## src/rtl/vend_pkg.sv

```systemverilog
// Shared types and default sizing for the vending dispense path.
package vend_pkg;

    localparam int unsigned NUM_SLOTS_DEF    = 16;
    localparam int unsigned IDX_W_DEF        = 4;
    localparam int unsigned CNT_W_DEF        = 4;
    localparam int unsigned INIT_COUNT_DEF   = 5;
    localparam int unsigned MOTOR_CYCLES_DEF = 8;
    localparam int unsigned DROP_TIMEOUT_DEF = 40;

    typedef enum logic [2:0] {
        IDLE,
        CHECK,
        MOTOR,
        WAIT_DROP,
        DONE
    } disp_state_e;

    // Front-end selection FSM codes, shared so both sides agree on encoding.
    typedef enum logic [1:0] {
        SELECT   = 2'b00,
        DISPENSE = 2'b01,
        CANCEL   = 2'b11
    } fe_state_e;

endpackage

```

## src/rtl/inventory_store.sv

```systemverilog
// Per-slot inventory counts: reset load, saturating restock, guarded decrement.
module inventory_store
    import vend_pkg::*;
#(
    parameter int unsigned NUM_SLOTS  = NUM_SLOTS_DEF,
    parameter int unsigned IDX_W      = IDX_W_DEF,
    parameter int unsigned CNT_W      = CNT_W_DEF,
    parameter int unsigned INIT_COUNT = INIT_COUNT_DEF
) (
    input  logic             clk,
    input  logic             rst,
    input  logic             restock_en,
    input  logic [IDX_W-1:0] restock_idx,
    input  logic [CNT_W-1:0] restock_cnt,
    input  logic             dec_en,
    input  logic [IDX_W-1:0] dec_idx,
    input  logic [IDX_W-1:0] query_idx,
    output logic [CNT_W-1:0] query_cnt,
    input  logic [IDX_W-1:0] check_idx,
    output logic [CNT_W-1:0] check_cnt
);

    localparam logic [CNT_W-1:0] CNT_MAX = '1;

    logic [CNT_W-1:0] count_q [NUM_SLOTS];
    logic [CNT_W-1:0] count_d [NUM_SLOTS];
    logic [CNT_W:0]   sum;

    // Indices beyond NUM_SLOTS read as empty and are never written.
    assign query_cnt = (32'(query_idx) < NUM_SLOTS) ? count_q[query_idx] : '0;
    assign check_cnt = (32'(check_idx) < NUM_SLOTS) ? count_q[check_idx] : '0;

    always_comb begin
        count_d = count_q;
        sum     = '0;
        if (restock_en && (32'(restock_idx) < NUM_SLOTS)) begin
            sum = {1'b0, count_q[restock_idx]} + {1'b0, restock_cnt};
            count_d[restock_idx] = sum[CNT_W] ? CNT_MAX : sum[CNT_W-1:0];
        end
        if (dec_en && (32'(dec_idx) < NUM_SLOTS) && (count_q[dec_idx] != '0)) begin
            count_d[dec_idx] = count_q[dec_idx] - CNT_W'(1);
        end
    end

    always_ff @(posedge clk) begin
        if (rst) begin
            for (int i = 0; i < int'(NUM_SLOTS); i++) begin
                count_q[i] <= CNT_W'(INIT_COUNT);
            end
        end else begin
            count_q <= count_d;
        end
    end

endmodule

```

## src/rtl/dispense_controller.sv

```systemverilog
// Sequences the shared dispenser motor for one req/done transaction at a time.
module dispense_controller
    import vend_pkg::*;
#(
    parameter int unsigned NUM_SLOTS    = NUM_SLOTS_DEF,
    parameter int unsigned IDX_W        = IDX_W_DEF,
    parameter int unsigned CNT_W        = CNT_W_DEF,
    parameter int unsigned INIT_COUNT   = INIT_COUNT_DEF,
    parameter int unsigned MOTOR_CYCLES = MOTOR_CYCLES_DEF,
    parameter int unsigned DROP_TIMEOUT = DROP_TIMEOUT_DEF
) (
    input  logic             clk,
    input  logic             rst,
    input  logic             dispenseReq,
    input  logic [IDX_W-1:0] dispenseIndex,
    input  logic             dispenseCancel,
    input  logic             dropSensor,
    input  logic             restockEn,
    input  logic [IDX_W-1:0] restockIndex,
    input  logic [CNT_W-1:0] restockCount,
    input  logic             faultClear,
    input  logic [IDX_W-1:0] queryIndex,
    output logic             stockAvail,
    output logic             motorEn,
    output logic [IDX_W-1:0] motorSel,
    output logic             dispenseDone,
    output logic             dispenseOk,
    output logic             jamFault
);

    localparam int unsigned TMR_MAX = (MOTOR_CYCLES > DROP_TIMEOUT) ? MOTOR_CYCLES : DROP_TIMEOUT;
    localparam int unsigned TMR_W   = $clog2(TMR_MAX) + 1;

    disp_state_e      state_q, state_d;
    logic [IDX_W-1:0] idx_q, idx_d;
    logic [TMR_W-1:0] timer_q, timer_d;
    logic             motor_en_q, motor_en_d;
    logic [IDX_W-1:0] motor_sel_q, motor_sel_d;
    logic             done_q, done_d;
    logic             ok_q, ok_d;
    logic             jam_q, jam_d;
    logic             drop_pend_q, drop_pend_d;

    logic [CNT_W-1:0] query_cnt, check_cnt;
    logic             dec_en, restock_apply;
    logic             accept, check_fail, motor_last, drop_seen, drop_expired;

    inventory_store #(
        .NUM_SLOTS  (NUM_SLOTS),
        .IDX_W      (IDX_W),
        .CNT_W      (CNT_W),
        .INIT_COUNT (INIT_COUNT)
    ) u_inventory (
        .clk         (clk),
        .rst         (rst),
        .restock_en  (restock_apply),
        .restock_idx (restockIndex),
        .restock_cnt (restockCount),
        .dec_en      (dec_en),
        .dec_idx     (idx_q),
        .query_idx   (queryIndex),
        .query_cnt   (query_cnt),
        .check_idx   (idx_q),
        .check_cnt   (check_cnt)
    );

    // Restock has priority over a same-cycle request; the held req is taken next cycle.
    assign accept       = dispenseReq && !done_q && !restockEn;
    assign check_fail   = dispenseCancel || (check_cnt == '0) || jam_q;
    assign motor_last   = (timer_q == TMR_W'(MOTOR_CYCLES - 1));
    assign drop_seen    = drop_pend_q || dropSensor;
    assign drop_expired = (timer_q == TMR_W'(DROP_TIMEOUT - 1));

    assign stockAvail   = (query_cnt != '0) && !jam_q;
    assign motorEn      = motor_en_q;
    assign motorSel     = motor_sel_q;
    assign dispenseDone = done_q;
    assign dispenseOk   = ok_q;
    assign jamFault     = jam_q;

    always_ff @(posedge clk) begin
        if (rst) begin
            state_q     <= IDLE;
            idx_q       <= '0;
            timer_q     <= '0;
            motor_en_q  <= 1'b0;
            motor_sel_q <= '0;
            done_q      <= 1'b0;
            ok_q        <= 1'b0;
            jam_q       <= 1'b0;
            drop_pend_q <= 1'b0;
        end else begin
            state_q     <= state_d;
            idx_q       <= idx_d;
            timer_q     <= timer_d;
            motor_en_q  <= motor_en_d;
            motor_sel_q <= motor_sel_d;
            done_q      <= done_d;
            ok_q        <= ok_d;
            jam_q       <= jam_d;
            drop_pend_q <= drop_pend_d;
        end
    end

    always_comb begin
        state_d = state_q;
        case (state_q)
            IDLE:      if (accept) state_d = CHECK;
            CHECK:     state_d = check_fail ? DONE : MOTOR;
            MOTOR:     if (motor_last) state_d = WAIT_DROP;
            WAIT_DROP: if (drop_seen || drop_expired) state_d = DONE;
            DONE:      if (!dispenseReq) state_d = IDLE;
            default:   state_d = IDLE;
        endcase
    end

    always_comb begin
        idx_d         = idx_q;
        timer_d       = timer_q;
        motor_en_d    = motor_en_q;
        motor_sel_d   = motor_sel_q;
        done_d        = done_q;
        ok_d          = ok_q;
        jam_d         = jam_q;
        drop_pend_d   = drop_pend_q;
        dec_en        = 1'b0;
        restock_apply = 1'b0;
        case (state_q)
            IDLE: begin
                restock_apply = restockEn;
                if (faultClear) jam_d = 1'b0;
                if (accept) begin
                    idx_d       = dispenseIndex;
                    drop_pend_d = 1'b0;
                end
            end
            CHECK: begin
                if (check_fail) begin
                    done_d = 1'b1;
                    ok_d   = 1'b0;
                end else begin
                    dec_en      = 1'b1;
                    motor_en_d  = 1'b1;
                    motor_sel_d = idx_q;
                    timer_d     = '0;
                end
            end
            MOTOR: begin
                if (dropSensor) drop_pend_d = 1'b1;
                if (motor_last) begin
                    motor_en_d = 1'b0;
                    timer_d    = '0;
                end else begin
                    timer_d = timer_q + TMR_W'(1);
                end
            end
            WAIT_DROP: begin
                if (drop_seen) begin
                    done_d = 1'b1;
                    ok_d   = 1'b1;
                end else if (drop_expired) begin
                    jam_d  = 1'b1;
                    done_d = 1'b1;
                    ok_d   = 1'b0;
                end else begin
                    timer_d = timer_q + TMR_W'(1);
                end
            end
            DONE: begin
                if (!dispenseReq) begin
                    done_d = 1'b0;
                    ok_d   = 1'b0;
                end
            end
            default: motor_en_d = 1'b0;
        endcase
    end

endmodule

```

## config.mk

```make
export PLATFORM = asap7
export DESIGN_NAME = dispense_controller
export DESIGN_NICKNAME = d
export VERILOG_FILES = /design/src/rtl/vend_pkg.sv /design/src/rtl/inventory_store.sv /design/src/rtl/dispense_controller.sv
export SDC_FILE = /design/constraint.sdc
export NUM_CORES = 1
export LEC_CHECK = 0
export ABC_AREA = 1
export CAP_MARGIN = 20
export CELL_PAD_IN_SITES_DETAIL_PLACEMENT = 2
export CELL_PAD_IN_SITES_GLOBAL_PLACEMENT = 2
export CORE_ASPECT_RATIO = 0.9
export CORE_MARGIN = 2.5
export CORE_UTILIZATION = 42
export CORNER = BC
export CTS_CLUSTER_DIAMETER = 25
export DETAILED_ROUTE_END_ITERATION = 8
export DONT_BUFFER_PORTS = 1
export HOLD_SLACK_MARGIN = 10.0
export PLACE_DENSITY_LB_ADDON = 0.25
export SLEW_MARGIN = 20
export SYNTH_ARGS = -nofsm -noshare
export SYNTH_HDL_FRONTEND = slang
export SYNTH_HIERARCHICAL = 1
export SYNTH_MINIMUM_KEEP_SIZE = 0
export SYNTH_SLANG_ARGS = --single-unit
export TNS_END_PERCENT = 50
```

## constraint.sdc

```tcl
# times in ps, capacitances in fF
create_clock -name clk -period 475 [get_ports clk]
set_input_delay 47.5 -clock clk [delete_from_list [all_inputs] [get_ports clk]]
set_output_delay 47.5 -clock clk [all_outputs]
set_load 1 [all_outputs]
```

# --- After elaboration in Yosys (flattened, before gate mapping) ---
# Index checks and enable logic that the tools add are counted.
op_classes:
  bitwise: 5
  reduce_logical: 30
  eq_ne: 18
  magnitude_cmp: 5
  addsub: 3
  mux: 50
op_table:
  columns: ["cell", "n"]
  rows:
  - ["$bwmux 64", 2]
  - ["$mux 64", 2]
  - ["$bmux 4 s4", 3]
  - ["$mux 4", 9]
  - ["$demux 4 s4", 2]
  - ["$mux 7", 4]
  - ["$ne 2x2->1 const B", 11]
  - ["$pmux 7 s3", 1]
  - ["$mux 1", 16]
  - ["$reduce_and 4->1", 4]
  - ["$ge 5x5->1 const B", 3]
  - ["$mux 3", 5]
  - ["$not 4->5", 3]
  - ["$pmux 3 s5", 1]
  - ["$lt 5x1->1 const B", 2]
  - ["$pmux 1 s3", 3]
  - ["$reduce_bool 4->1", 2]
  - ["$add 7x1->7 const B", 1]
  - ["$eq 7x3->1 const B", 1]
  - ["$eq 7x6->1 const B", 1]
  - ["$eq 3x2->1 const B", 2]
  - ["$logic_and 1x1->1", 6]
  - ["$reduce_and 3->1", 2]
  - ["$reduce_bool 3->1", 2]
  - ["14 further kinds", 23]
word_totals:
  inputBits: 23
  output_inout_bits: 9
  word_cells: 136
  register_bits: 87

# --- Depth between registers and ports, before layout ---
# Gate-level depths: netlist of run 1.
logic_depth:
  depth_word: 11
  ltp_mapped: 20
  depth_no_buf: 17

# --- Cells and area by module ---
# The synthesis of run 1 kept the hierarchy.
by_module_without_submodules:
  columns: ["module", "area_per_inst_um2", "instances", "cells_per_inst", "seq_area_each_um2"]
  rows:
  - ["inventory_store", 113.841, 1, 1027, 18.662]
  - ["dispense_controller", 21.885, 1, 192, 6.707]

# --- Least setup slack after synthesis of run 1 ---
# No wires, ideal clock.
synth_path:
  kind: "reg2reg"
  startpoint: "register idx_q[1]"
  endpoint: "register u_inventory/count_q[24] in the netlist's numbering"
  setup_ps: 15.2
  stages_incl_launch_ff: 20
  path_buffers: 3
  period_less_slack_ps: 373.0
  arrival_time_ps: 357.8
  path_slack_ps: 102.0
  t_required_ps: 459.8
  path_cell_list: "DFFHQNx1 INVx1 BUFx2 INVx1 BUFx2 AO21x1 AO21x1 AO21x1 NAND2x1 AO22x1 NOR2x1 NAND2x1 NAND2x1 NOR2x1 INVx1 AOI21x1 BUFx4f NAND3x1 OA21x2 NAND2x2"
synth_between:
  elab_chain_cells: 11
  elab_cells_between_ends: 19
  classes_between: "1 x add/sub; 2 x order compare; 9 x mux; 1 x bitwise; 6 x reduce/logical"
synth_lines:
  columns: ["element", "line_no", "text"]
  rows:
  - ["from (decl)", "dispense_controller.sv:35", "logic [IDX_W-1:0] idx_q, idx_d;"]
  - ["from (signal assigned)", "dispense_controller.sv:94", "idx_q <= idx_d;"]
  - ["$not 4->5 (implied by the code)", "inventory_store.sv:31", "assign check_cnt = (32'(check_idx) < NUM_SLOTS) ? count_q[check_idx] : '0;"]
  - ["$bmux 4 s4", "inventory_store.sv:31", null]
  - ["$mux 4 (implied by the code) (2 in series)", "inventory_store.sv:31", null]
  - ["net check_cnt[3]", "dispense_controller.sv:44", "logic [CNT_W-1:0] query_cnt, check_cnt;"]
  - ["$logic_not 4->1", "dispense_controller.sv:69", "assign check_fail = dispenseCancel || (check_cnt == '0) || jam_q;"]
  - ["$logic_or 1x1->1 (2 in series)", "dispense_controller.sv:69", null]
  - ["$mux 1", "dispense_controller.sv:138", "if (check_fail) begin"]
  - ["$mux 1", "dispense_controller.sv:128", "case (state_q)"]
  - ["net dec_en", "dispense_controller.sv:45", "logic dec_en, restock_apply;"]
  - ["$logic_and 1x1->1", "inventory_store.sv:40", "if (dec_en && (32'(dec_idx) < NUM_SLOTS) && (count_q[dec_idx] != '0)) begin"]
  - ["$mux 64", "inventory_store.sv:40", null]
  - ["to (signal, indexed assignment)", "inventory_store.sv:48", "count_q[i] <= CNT_W'(INIT_COUNT);"]
  - ["to (signal assigned)", "inventory_store.sv:51", "count_q <= count_d;"]
  - ["to (decl)", "inventory_store.sv:25", "logic [CNT_W-1:0] count_q [NUM_SLOTS];"]
# The timed path passes the listed nets, and every way through them passes these cells. The select of a mux whose other input is x is not followed.
# A chain may end at the register's enable or synchronous reset.

# --- Worst setup path after layout of run 1 ---
layout_path:
  startpoint: "register idx_q[0]"
  endpoint: "register u_inventory/count_q[53] in the netlist's numbering"
# Same word-level chain as after synthesis.

==> flow_summary.yaml, run 1 <==
synth:
  syn_nets: 1243
  synth_async_sr_flop_share_pct: 0
  netlist-cell-type-count: 34
  avgSynthCellArea_um2: 0.111
  synth_ff_type: "DFFHQNx1"
  ys_ff_latch: 87
  netlist_area_um2: 136
  ys_warn_count: 33
  yosysSeqAreaShare_pct: 18.7
  synth_cells: 1219
hold_path:
  hp-class: "in -> reg"
  min_from: "rst"
  min_path_cells: 4
  hold_end: "u_inventory/count_q[13]"
global_routing:
  grt_pass1_wl_mm: 6.49
  grt_max_degree: 55
  grt_overflow_total: 0
  grt_pass1_vias: 9958
  grtUsageTotal_pct: 10.1
final_layout:
  fin_nets: 1210
  final_cell_mix: "AO21x1, NOR2x1, NAND2x1"
  antennaDiodeCount: 0
  final_common_cell: "AO21x1"
  drive_above_1_share_pct: 19.0
  syn_to_final_growth_pct: 2.23
  design_area_um2: 139
detailed_routing:
  dr.pass1.iters: 4
  wl_per_cell_um: 3.49
  m2Wirelength_mm: 1.95
  wl_mm: 4.59
  wl_m3_mm: 2.09
  num_vias: 11300
  drtIter0Drc: 190
  ant_nets: 0
  via_per_inst: 8.57
  drcViolationCount: 0
  wl_m4_um: 460
clock_network:
  cts_tree: "built"
  cts.path.max_buffers: 2
  cts_sinks: 87
  cts_resized: 0
  cts_hold_buf: 12
  h-tree-depth: 3
  root_buffer: "BUFx4"
  clkTransAtPathRegs_ps: 23
  cts_buffers: 9
  cts_setup_buffers: 0
  clock_latency_ps: 53
critical_path:
  criticalPathCategory: "reg -> reg"
  cp-start-kind: "flop"
  r2r_cells: 18
  worst-path-stages: 18
  crit_family: "simple AND/OR/NAND/NOR gates"
  critPathCaptureType: "flop"
  cp.arrival_ps: 482
  reg2reg_from: "idx_q[0]"
  slowest_delay_ps: 38
  path_max_fanout: 32
  critPathBufInv: 5
  crit_path_top_delay_cell: "BUFx3"
  cp.required_ps: 519
  ff2ff_setup_slack_ps: 36
  worstPathCellList: "INVx1 -> INVx1 -> BUFx3 -> AO21x1 -> AO21x1 -> AO21x1 -> NAND2x1 -> AO22x1 -> NOR2x1 -> NAND2x1 -> NAND2x1 -> NOR2x1 -> INVx1 -> AOI21x1 -> BUFx3 -> NAND3x1 -> AND2x2 -> AOI21x1"
  r2r_end: "u_inventory/count_q[53]"
status:
  outcome: "finished, final reports clean"
sta:
  setup_tns_ps: 0
  worstMarginPinSlew_ps: 188
  fmax_ghz: 2.28
  final-setup-viol-count: 0
  rsz0062_at_grt: "false"
  maxSlewHeadroom_pct: 41.3
  post-route-min-period_ps: 439
  drv_slew: 0
  skew_ps: 3.77
  finalHoldViolCount: 0
  timing.final.crit_share_pct: 92.3
  worst_slack_ps: 36.4
floorplanning:
  start_util_pct: 42.9
  coreArea_um2: 316
  die_w_um: 23.9
  die_height_um: 22.1
  rows: 62
  die_area_um2: 528
  io_pins: 32
power:
  finalPower_w: 0.00140
  p_leak_nw: 87.9
  max-vdd-ir-drop_mv: 4.53
  p_per_area_nw_per_um2: 10100
placed_design:
  post-place-ws_ps: 57.1
  port_buffers: 0
  place_area_um2: 135
  gp_routability_congestion: 0.599
  place_hpwl_mm: 3.44
flow_run:
  cap_violations: 0
==> through the flow <==
step / utilization, % / hold WS [ps] / std cells
3_3_place_gp: 42.7 / 45.8 / 1284
6_report: 43.9 / 16.1 / 1315
2_1_floorplan: - / 42.8 / 1219
4_1_cts: 43.6 / 13.4 / 1312
3_5_place_dp: 42.7 / 46.2 / 1284
5_1_grt: 43.9 / 14.1 / 1315
==> worst max-delay path by stage <==
stage               startpoint                 endpoint  slack, ps
floorplan             idx_q[1]  u_inventory/count_q[24]        102
global placement      idx_q[0]  u_inventory/count_q[16]         60
detailed placement    idx_q[0]  u_inventory/count_q[24]         57
CTS                   idx_q[1]  u_inventory/count_q[27]         53
global route          idx_q[0]  u_inventory/count_q[25]         28
finish                idx_q[0]  u_inventory/count_q[53]         36
==> tightest hold or removal path: stages <==
cell and delay (ps):
BUFx2 12, INVx2 9, OAI21x1 6, AOI21x1 5
==> cell usage after synthesis (4+ instances only) <==
| library cell | count | area (um2) |
|---|---|---|
| OR2x2 | 5 | 0.437 |
| INVx2 | 5 | 0.292 |
| BUFx3 | 6 | 0.525 |
| INVx3 | 5 | 0.365 |
| OAI22x1 | 5 | 0.729 |
| OAI21x1 | 58 | 6.77 |
| AO22x1 | 22 | 2.89 |
| AOI21x1 | 99 | 11.5 |
| NAND2x2 | 35 | 5.10 |
| NAND3x1 | 70 | 11.2 |
| NAND2x1 | 133 | 11.6 |
| NOR2x1 | 136 | 11.9 |
| AOI211x1 | 6 | 1.05 |
| OR5x1 | 10 | 1.17 |
| AO21x1 | 167 | 14.6 |
| AO221x1 | 10 | 1.46 |
| AND2x2 | 39 | 3.41 |
| NOR2x2 | 7 | 1.02 |
| OA21x2 | 72 | 7.35 |
| DFFHQNx1 | 87 | 25.4 |
| INVx1 | 125 | 5.47 |
| BUFx2 | 61 | 4.45 |
| AND3x1 | 22 | 1.92 |
| BUFx6f | 4 | 0.583 |
| NOR3x1 | 13 | 2.08 |
| AND2x4 | 4 | 0.583 |
==> layer usage <==
metal  global-route usage, %  up-vias  share of wire [%]
M4                      2.74       74                 10
M7                         0        -                  0
M2                      24.9     6503                 42
M6                         0        0                  0
M1                         -     4013                  -
M3                      19.5      681                 46
M5                      1.86        0                2.0
==> cell families after synthesis <==
| group | after synthesis | share of synthesized area [%] |
|---|---|---|
| fa+ha+maj | 1 | 0.150 |
| compound gates | 439 | 34.2 |
| buf+inv | 209 | 8.84 |
| xor+xnor | 6 | 0.709 |
| flops | 87 | 18.7 |
| simple gates | 477 | 37.4 |
==> final cells by class <==
type	count	area, um2
inverters	136	6.23
clock buffers	12	1.82
flip-flops and latches	87	25.4
well taps	124	3.62
multi-input cells	923	98.4
clock inverters	4	0.379
repair buffers	29	2.99
fillers	2185	178
==> sequential cells by signal, summed over array words and instances, names as in the netlist <==
| register | count |
|---|---|
| state_q | 3 |
| motorSel | 4 |
| jamFault | 1 |
| u_inventory/count_q | 64 |
| dispenseDone | 1 |
| motorEn | 1 |
| dispenseOk | 1 |
| idx_q | 4 |
| drop_pend_q | 1 |
| timer_q | 7 |
==> power breakdown <==
part,leakage [nW],internal (W),total [W],switching (W)
clock,1.89,0.000108,0.000225,0.000117
sequential,13.0,0.000322,0.000356,0.0000342
combinational,73.0,0.000255,0.000818,0.000563
total,87.9,0.000685,0.00140,0.000715
Note: power is estimated with default switching activity, not from simulation.
==> run 2, diff against run 1 <==
ABC_AREA = not set   (was 1)
CORE_UTILIZATION = 41   (was 42)
==> flow_summary.yaml, run 2 <==
final_layout:
  largest-register: "u_inventory/count_q"
  syn_to_final_growth_pct: -0.522
  fin_nets: 1061
  largest_register_ffs: 64
  reg_top3: "u_inventory/count_q: 64 flops, timer_q: 7 flops"
  fin_cells: 1162
  antennaDiodeCount: 0
  fill_cells: 1956
  final_cell_mix: "NAND2x1, OA211x2, INVx1"
  drive_above_1_share_pct: 31.7
  fin_util_pct: 41.5
  final_common_cell: "NAND2x1"
power:
  p_sw_share_pct: 43.8
  p_leak_nw: 86.8
  p_per_area_nw_per_um2: 9440
  max-vdd-ir-drop_mv: 2.94
  seqPwrFrac_pct: 29.7
  p_comb_share_pct: 51.1
  total_switching_power_w: 0.000505
  p_int_w: 0.000649
  pwr-share-clk_pct: 19.1
global_routing:
  grt_pass1_vias: 9248
  grt_max_degree: 69
  grt_pass1_wl_mm: 5.67
  grt_overflow_total: 0
  grtUsageTotal_pct: 9.28
floorplanning:
  die_height_um: 21.4
  start_util_pct: 41.7
  rows: 60
  coreArea_um2: 295
  io_pins: 32
  die_w_um: 23.3
  die_area_um2: 498
clock_network:
  cts_resized: 0
  cts_hold_buf: 7
  clkTransAtPathRegs_ps: 24
  cts_sinks: 87
  cts_setup_buffers: 0
  root_buffer: "BUFx4"
  clock_latency_ps: 54
  cts_buffers: 9
  cts_tree: "built"
  h-tree-depth: 3
  cts.path.max_buffers: 2
critical_path:
  worstPathCellList: "INVx2 -> BUFx6f -> NAND2x1 -> OA211x2 -> OR3x1 -> AND3x1 -> AO21x1 -> OR4x1 -> AND4x2 -> NAND2x2 -> INVx3 -> AND3x1 -> OA21x2 -> OR4x1 -> OAI21x1"
  cp.arrival_ps: 442
  critPathCaptureType: "flop"
  reg2reg_from: "idx_q[0]"
  criticalPathCategory: "reg -> reg"
  crit_path_top_delay_cell: "DFFHQNx1"
  critPathBufInv: 3
  cp.required_ps: 516
  path_max_fanout: 32
  crit_family: "simple AND/OR/NAND/NOR gates"
  startpoint: "idx_q[0]"
  slowest_delay_ps: 40
  cp-start-kind: "flop"
detailed_routing:
  wl_m4_um: 321
  wl_m3_mm: 1.83
  wl_per_cell_um: 3.42
  dr.pass1.iters: 4
  m2Wirelength_mm: 1.74
  wl_mm: 3.97
  num_vias: 10400
  via_per_inst: 8.92
  drtIter0Drc: 290
  ant_nets: 0
  drcViolationCount: 0
synth:
  ys_top_cells_by_area: "DFFHQNx1, OA211x2, NAND2x1"
  yosysSeqAreaShare_pct: 20.6
  yosys-top-cells-count: "NAND2x1, OA211x2, INVx1"
  yosysTopAreaCell: "DFFHQNx1"
  synth_ff_type: "DFFHQNx1"
  netlist-cell-type-count: 44
  synth_top_cell_area_share_pct: 20.6
  ys_ff_latch: 87
  synth_cells: 1108
  netlist_area_um2: 123
  syn_nets: 1132
  avgSynthCellArea_um2: 0.111
  ys_warn_count: 33
  yosysMostFrequentCell: "NAND2x1"
  synth_async_sr_flop_share_pct: 0
flow_run:
  cap_violations: 0
sta:
  fmax_ghz: 2.49
  rsz0062_at_grt: "false"
  drv_slew: 0
  worstMarginPinSlew_ps: 125
  post-route-min-period_ps: 401
  finalHoldViolCount: 0
  timing.final.crit_share_pct: 84.5
  final-setup-viol-count: 0
  skew_ps: 6.90
  setup_tns_ps: 0
  maxSlewHeadroom_pct: 60.9
hold_path:
  hp-class: "in -> reg"
  min_from: "rst"
placed_design:
  gp_routability_congestion: 0.593
  port_buffers: 0
  place_inst: 1139
  place_hpwl_mm: 2.87
status:
  outcome: "finished, final reports clean"
-- run 2: per-layer routing --
layer	part of all wire, %	vias to the layer above	global-route usage (%)
M1	-	3763	-
M2	44	5968	23.5
M3	46	576	18.1
M4	8.1	59	1.76
M5	2.0	0	1.45
M6	0	0	0
M7	0	-	0
-- run 2: final cells by class --
type	count	area (um2)	share of cell area [%]
multi-input combinational	812	83.9	68.6
timing repair buffer	19	1.74	1.42
sequential	87	25.4	20.7
inverter	108	4.83	3.95
clock inverter	5	1.41	1.16
clock buffer	11	1.59	1.30
tap	120	3.50	2.86
-- run 2: power by group through the flow --
stage          sequential (W)  clock, W  combinational, W
6_report             0.000343  0.000221          0.000590
5_1_grt              0.000345  0.000230          0.000610
4_1_cts              0.000343  0.000223          0.000586
3_5_place_dp         0.000355         0          0.000581
3_3_place_gp         0.000354         0          0.000580
2_1_floorplan        0.000338         0          0.000567
-- run 2: final timing paths --
path                             endpoint  slack (ps)  depth (start not counted)
hold / removal                    motorEn          15                          2
hold reg to reg                   motorEn          46                          2
setup / recovery  u_inventory/count_q[59]          74                         15
setup reg to reg  u_inventory/count_q[59]          74                         15
-- run 2: kinds of logic after synthesis --
| logic type | count (synthesis) | synth area share [%] |
|---|---|---|
| buf+inv | 209 | 11.1 |
| fa+ha+maj | 1 | 0.166 |
| compound gates | 355 | 33.8 |
| simple gates | 455 | 34.1 |
| xor+xnor | 1 | 0.130 |
| flops | 87 | 20.6 |
-- run 2: metrics by stage --
stage / total power, W / worst slack [ps] / area (um2) / hold WS, ps
after floorplan: 0.000905 / 80.5 / 123 / 43.2
after global placement: 0.000935 / 89.3 / 119 / 44.7
after detailed placement: 0.000936 / 86.3 / 119 / 45.7
after CTS: 0.00115 / 83.1 / 122 / 11.0
after global routing: 0.00119 / 63.9 / 122 / 11.5
final: 0.00115 / 73.8 / 122 / 14.6
-- run 2: worst register-to-register path, stage delays in order, from the launching register on --
cell	delay, ps
DFFHQNx1	40
INVx2	31
BUFx6f	40
NAND2x1	16
OA211x2	28
OR3x1	21
AND3x1	13
AO21x1	15
OR4x1	32
AND4x2	26
NAND2x2	21
INVx3	22
AND3x1	26
OA21x2	21
OR4x1	32
OAI21x1	7
==> run 3, diff against run 2 <==
ABC_AREA = 1   (was not set)
CORE_UTILIZATION = 38   (was 41)
clock period = 350 ps   (was 475 ps; I/O delays follow)
==> flow_summary.yaml, run 3 (synthesized netlist as in run 1, its figures left out) <==
final_layout:
  largest-register: "u_inventory/count_q"
  seq_area_um2: 25.4
  final_cell_mix: "AO21x1, NOR2x1, NAND2x1"
  drive_above_1_share_pct: 26.0
  largest_register_ffs: 64
  reg_top3: "u_inventory/count_q: 64 flops, timer_q: 7 flops"
  fin_util_pct: 42.8
  final_common_cell: "AO21x1"
  multi_input_area_um2: 99.6
  design_area_um2: 149
  fin_nets: 1301
  syn_to_final_growth_pct: 10.1
  fill_cells: 2298
  antennaDiodeCount: 0
global_routing:
  grt_pass1_vias: 10400
  grt_overflow_total: 0
  grtUsageTotal_pct: 10.2
  grt_pass1_wl_mm: 7.00
  grt_max_degree: 34
sta:
  drv_slew: 0
  timing.hold.ws_ps: 13.9
  worstMarginPinSlew_ps: 143
  timing.final.crit_share_pct: 100
  skew_ps: 4.07
  fmax_ghz: 2.86
  setup_tns_ps: 0
  final-setup-viol-count: 0
  finalHoldViolCount: 0
  post-route-min-period_ps: 350
  maxSlewHeadroom_pct: 55.4
detailed_routing:
  via_per_inst: 8.31
  drcViolationCount: 0
  num_vias: 11700
  drtIter0Drc: 264
  wl_mm: 5.02
  ant_nets: 0
  dr.pass1.iters: 4
  wl_per_cell_um: 3.55
critical_path:
  cp-start-kind: "flop"
  cp.arrival_ps: 392
  criticalPathCategory: "reg -> reg"
  path_max_fanout: 14
  cp.required_ps: 392
  critPathCaptureType: "flop"
placed_design:
  place_hpwl_mm: 3.76
  gp_routability_congestion: 0.618
  port_buffers: 0
  place_area_um2: 142
power:
  max-vdd-ir-drop_mv: 4.59
  p_per_area_nw_per_um2: 14300
  p_leak_nw: 99.7
clock_network:
  clkTransAtPathRegs_ps: 23
  cts.path.max_buffers: 2
  cts_buffers: 9
  root_buffer: "BUFx4"
  clock_latency_ps: 53
  cts_tree: "built"
  cts_sinks: 87
  h-tree-depth: 3
flow_run:
  cap_violations: 0
floorplanning:
  coreArea_um2: 349
  rows: 65
  die_area_um2: 571
  die_height_um: 22.9
  start_util_pct: 38.9
  io_pins: 32
  die_w_um: 24.9
status:
  outcome: "finished, final reports clean"
hold_path:
  hp-class: "in -> reg"
-- run 3: cell count changes in the layout (fill, tap and decap cells not counted), sizes merged, moves of 14 or more --
cell,before,now
NAND2,182,168
BUF,30,133
OA211,144,0
OR4,20,1
INV,109,139
OAI21,17,58
AO21,62,167
OR3,64,1
AOI21,8,99
NOR2,43,143
NAND3,14,70
AND3,54,22
-- run 3: final cells by class --
type,count,area share (%)
timing repair buffer,120,7.85
clock buffer,13,1.51
sequential,87,17.0
tap,130,2.54
clock inverter,3,0.195
multi-input combinational,923,66.7
inverter,136,4.24
-- run 3: worst max-delay path, cell delays in order, from the launching register on --
cell	delay, ps
DFFHQNx1	40
INVx2	13
BUFx10	21
BUFx6f	18
NOR2x1	7
AO21x1	17
AO221x1	23
AO22x1	23
NOR2x1	13
NAND2x1	10
NAND2x1	14
NOR2x1	15
INVx2	12
AOI21x1	18
BUFx6f	22
BUFx6f	16
NAND3x2	19
OAI21x1	12
AOI21x1	12
-- run 3: what timing repair did --
item,CTS,global route
resized for setup,0,26
hold buffers,22,0
setup buffers,0,19
hold endpoints to repair,28,0
endpoints found under the setup margin,0,58
-- run 3: power by group --
group	switching [W]	internal (W)	leakage [nW]
Sequential	0.0000407	0.000437	13.0
Combinational	0.000847	0.000466	84.4
Clock	0.000158	0.000182	2.28
-- run 3: worst paths after layout --
check	from	to	slack, ps	depth (start not counted)
setup / recovery	idx_q[0]	u_inventory/count_q[25]	0.04	18
hold reg to reg	dispenseOk	dispenseOk	49	3
setup reg to reg	idx_q[0]	u_inventory/count_q[25]	0.04	18
hold / removal	rst	u_inventory/count_q[37]	14	3
-- run 3: metal layers --
| layer | share of wire (%) | global-route usage [%] | wire length [um] |
|---|---|---|---|
| M2 | 42 | 25.7 | 2120 |
| M3 | 47 | 19.7 | 2350 |
| M4 | 9.3 | 2.47 | 469 |
| M5 | 1.6 | 1.41 | 78 |
| M6 | 0 | 0 | 0 |
| M7 | 0 | 0 | 0 |
-- run 3: metrics by stage --
step	worst slack, ps	instances	total power (W)
5_1_grt	-10.3	1412	0.00218
2_1_floorplan	0.809	1219	0.00147
3_3_place_gp	2.41	1352	0.00170
3_5_place_dp	-0.0837	1352	0.00170
6_report	0.0437	1412	0.00213
4_1_cts	0.127	1390	0.00204
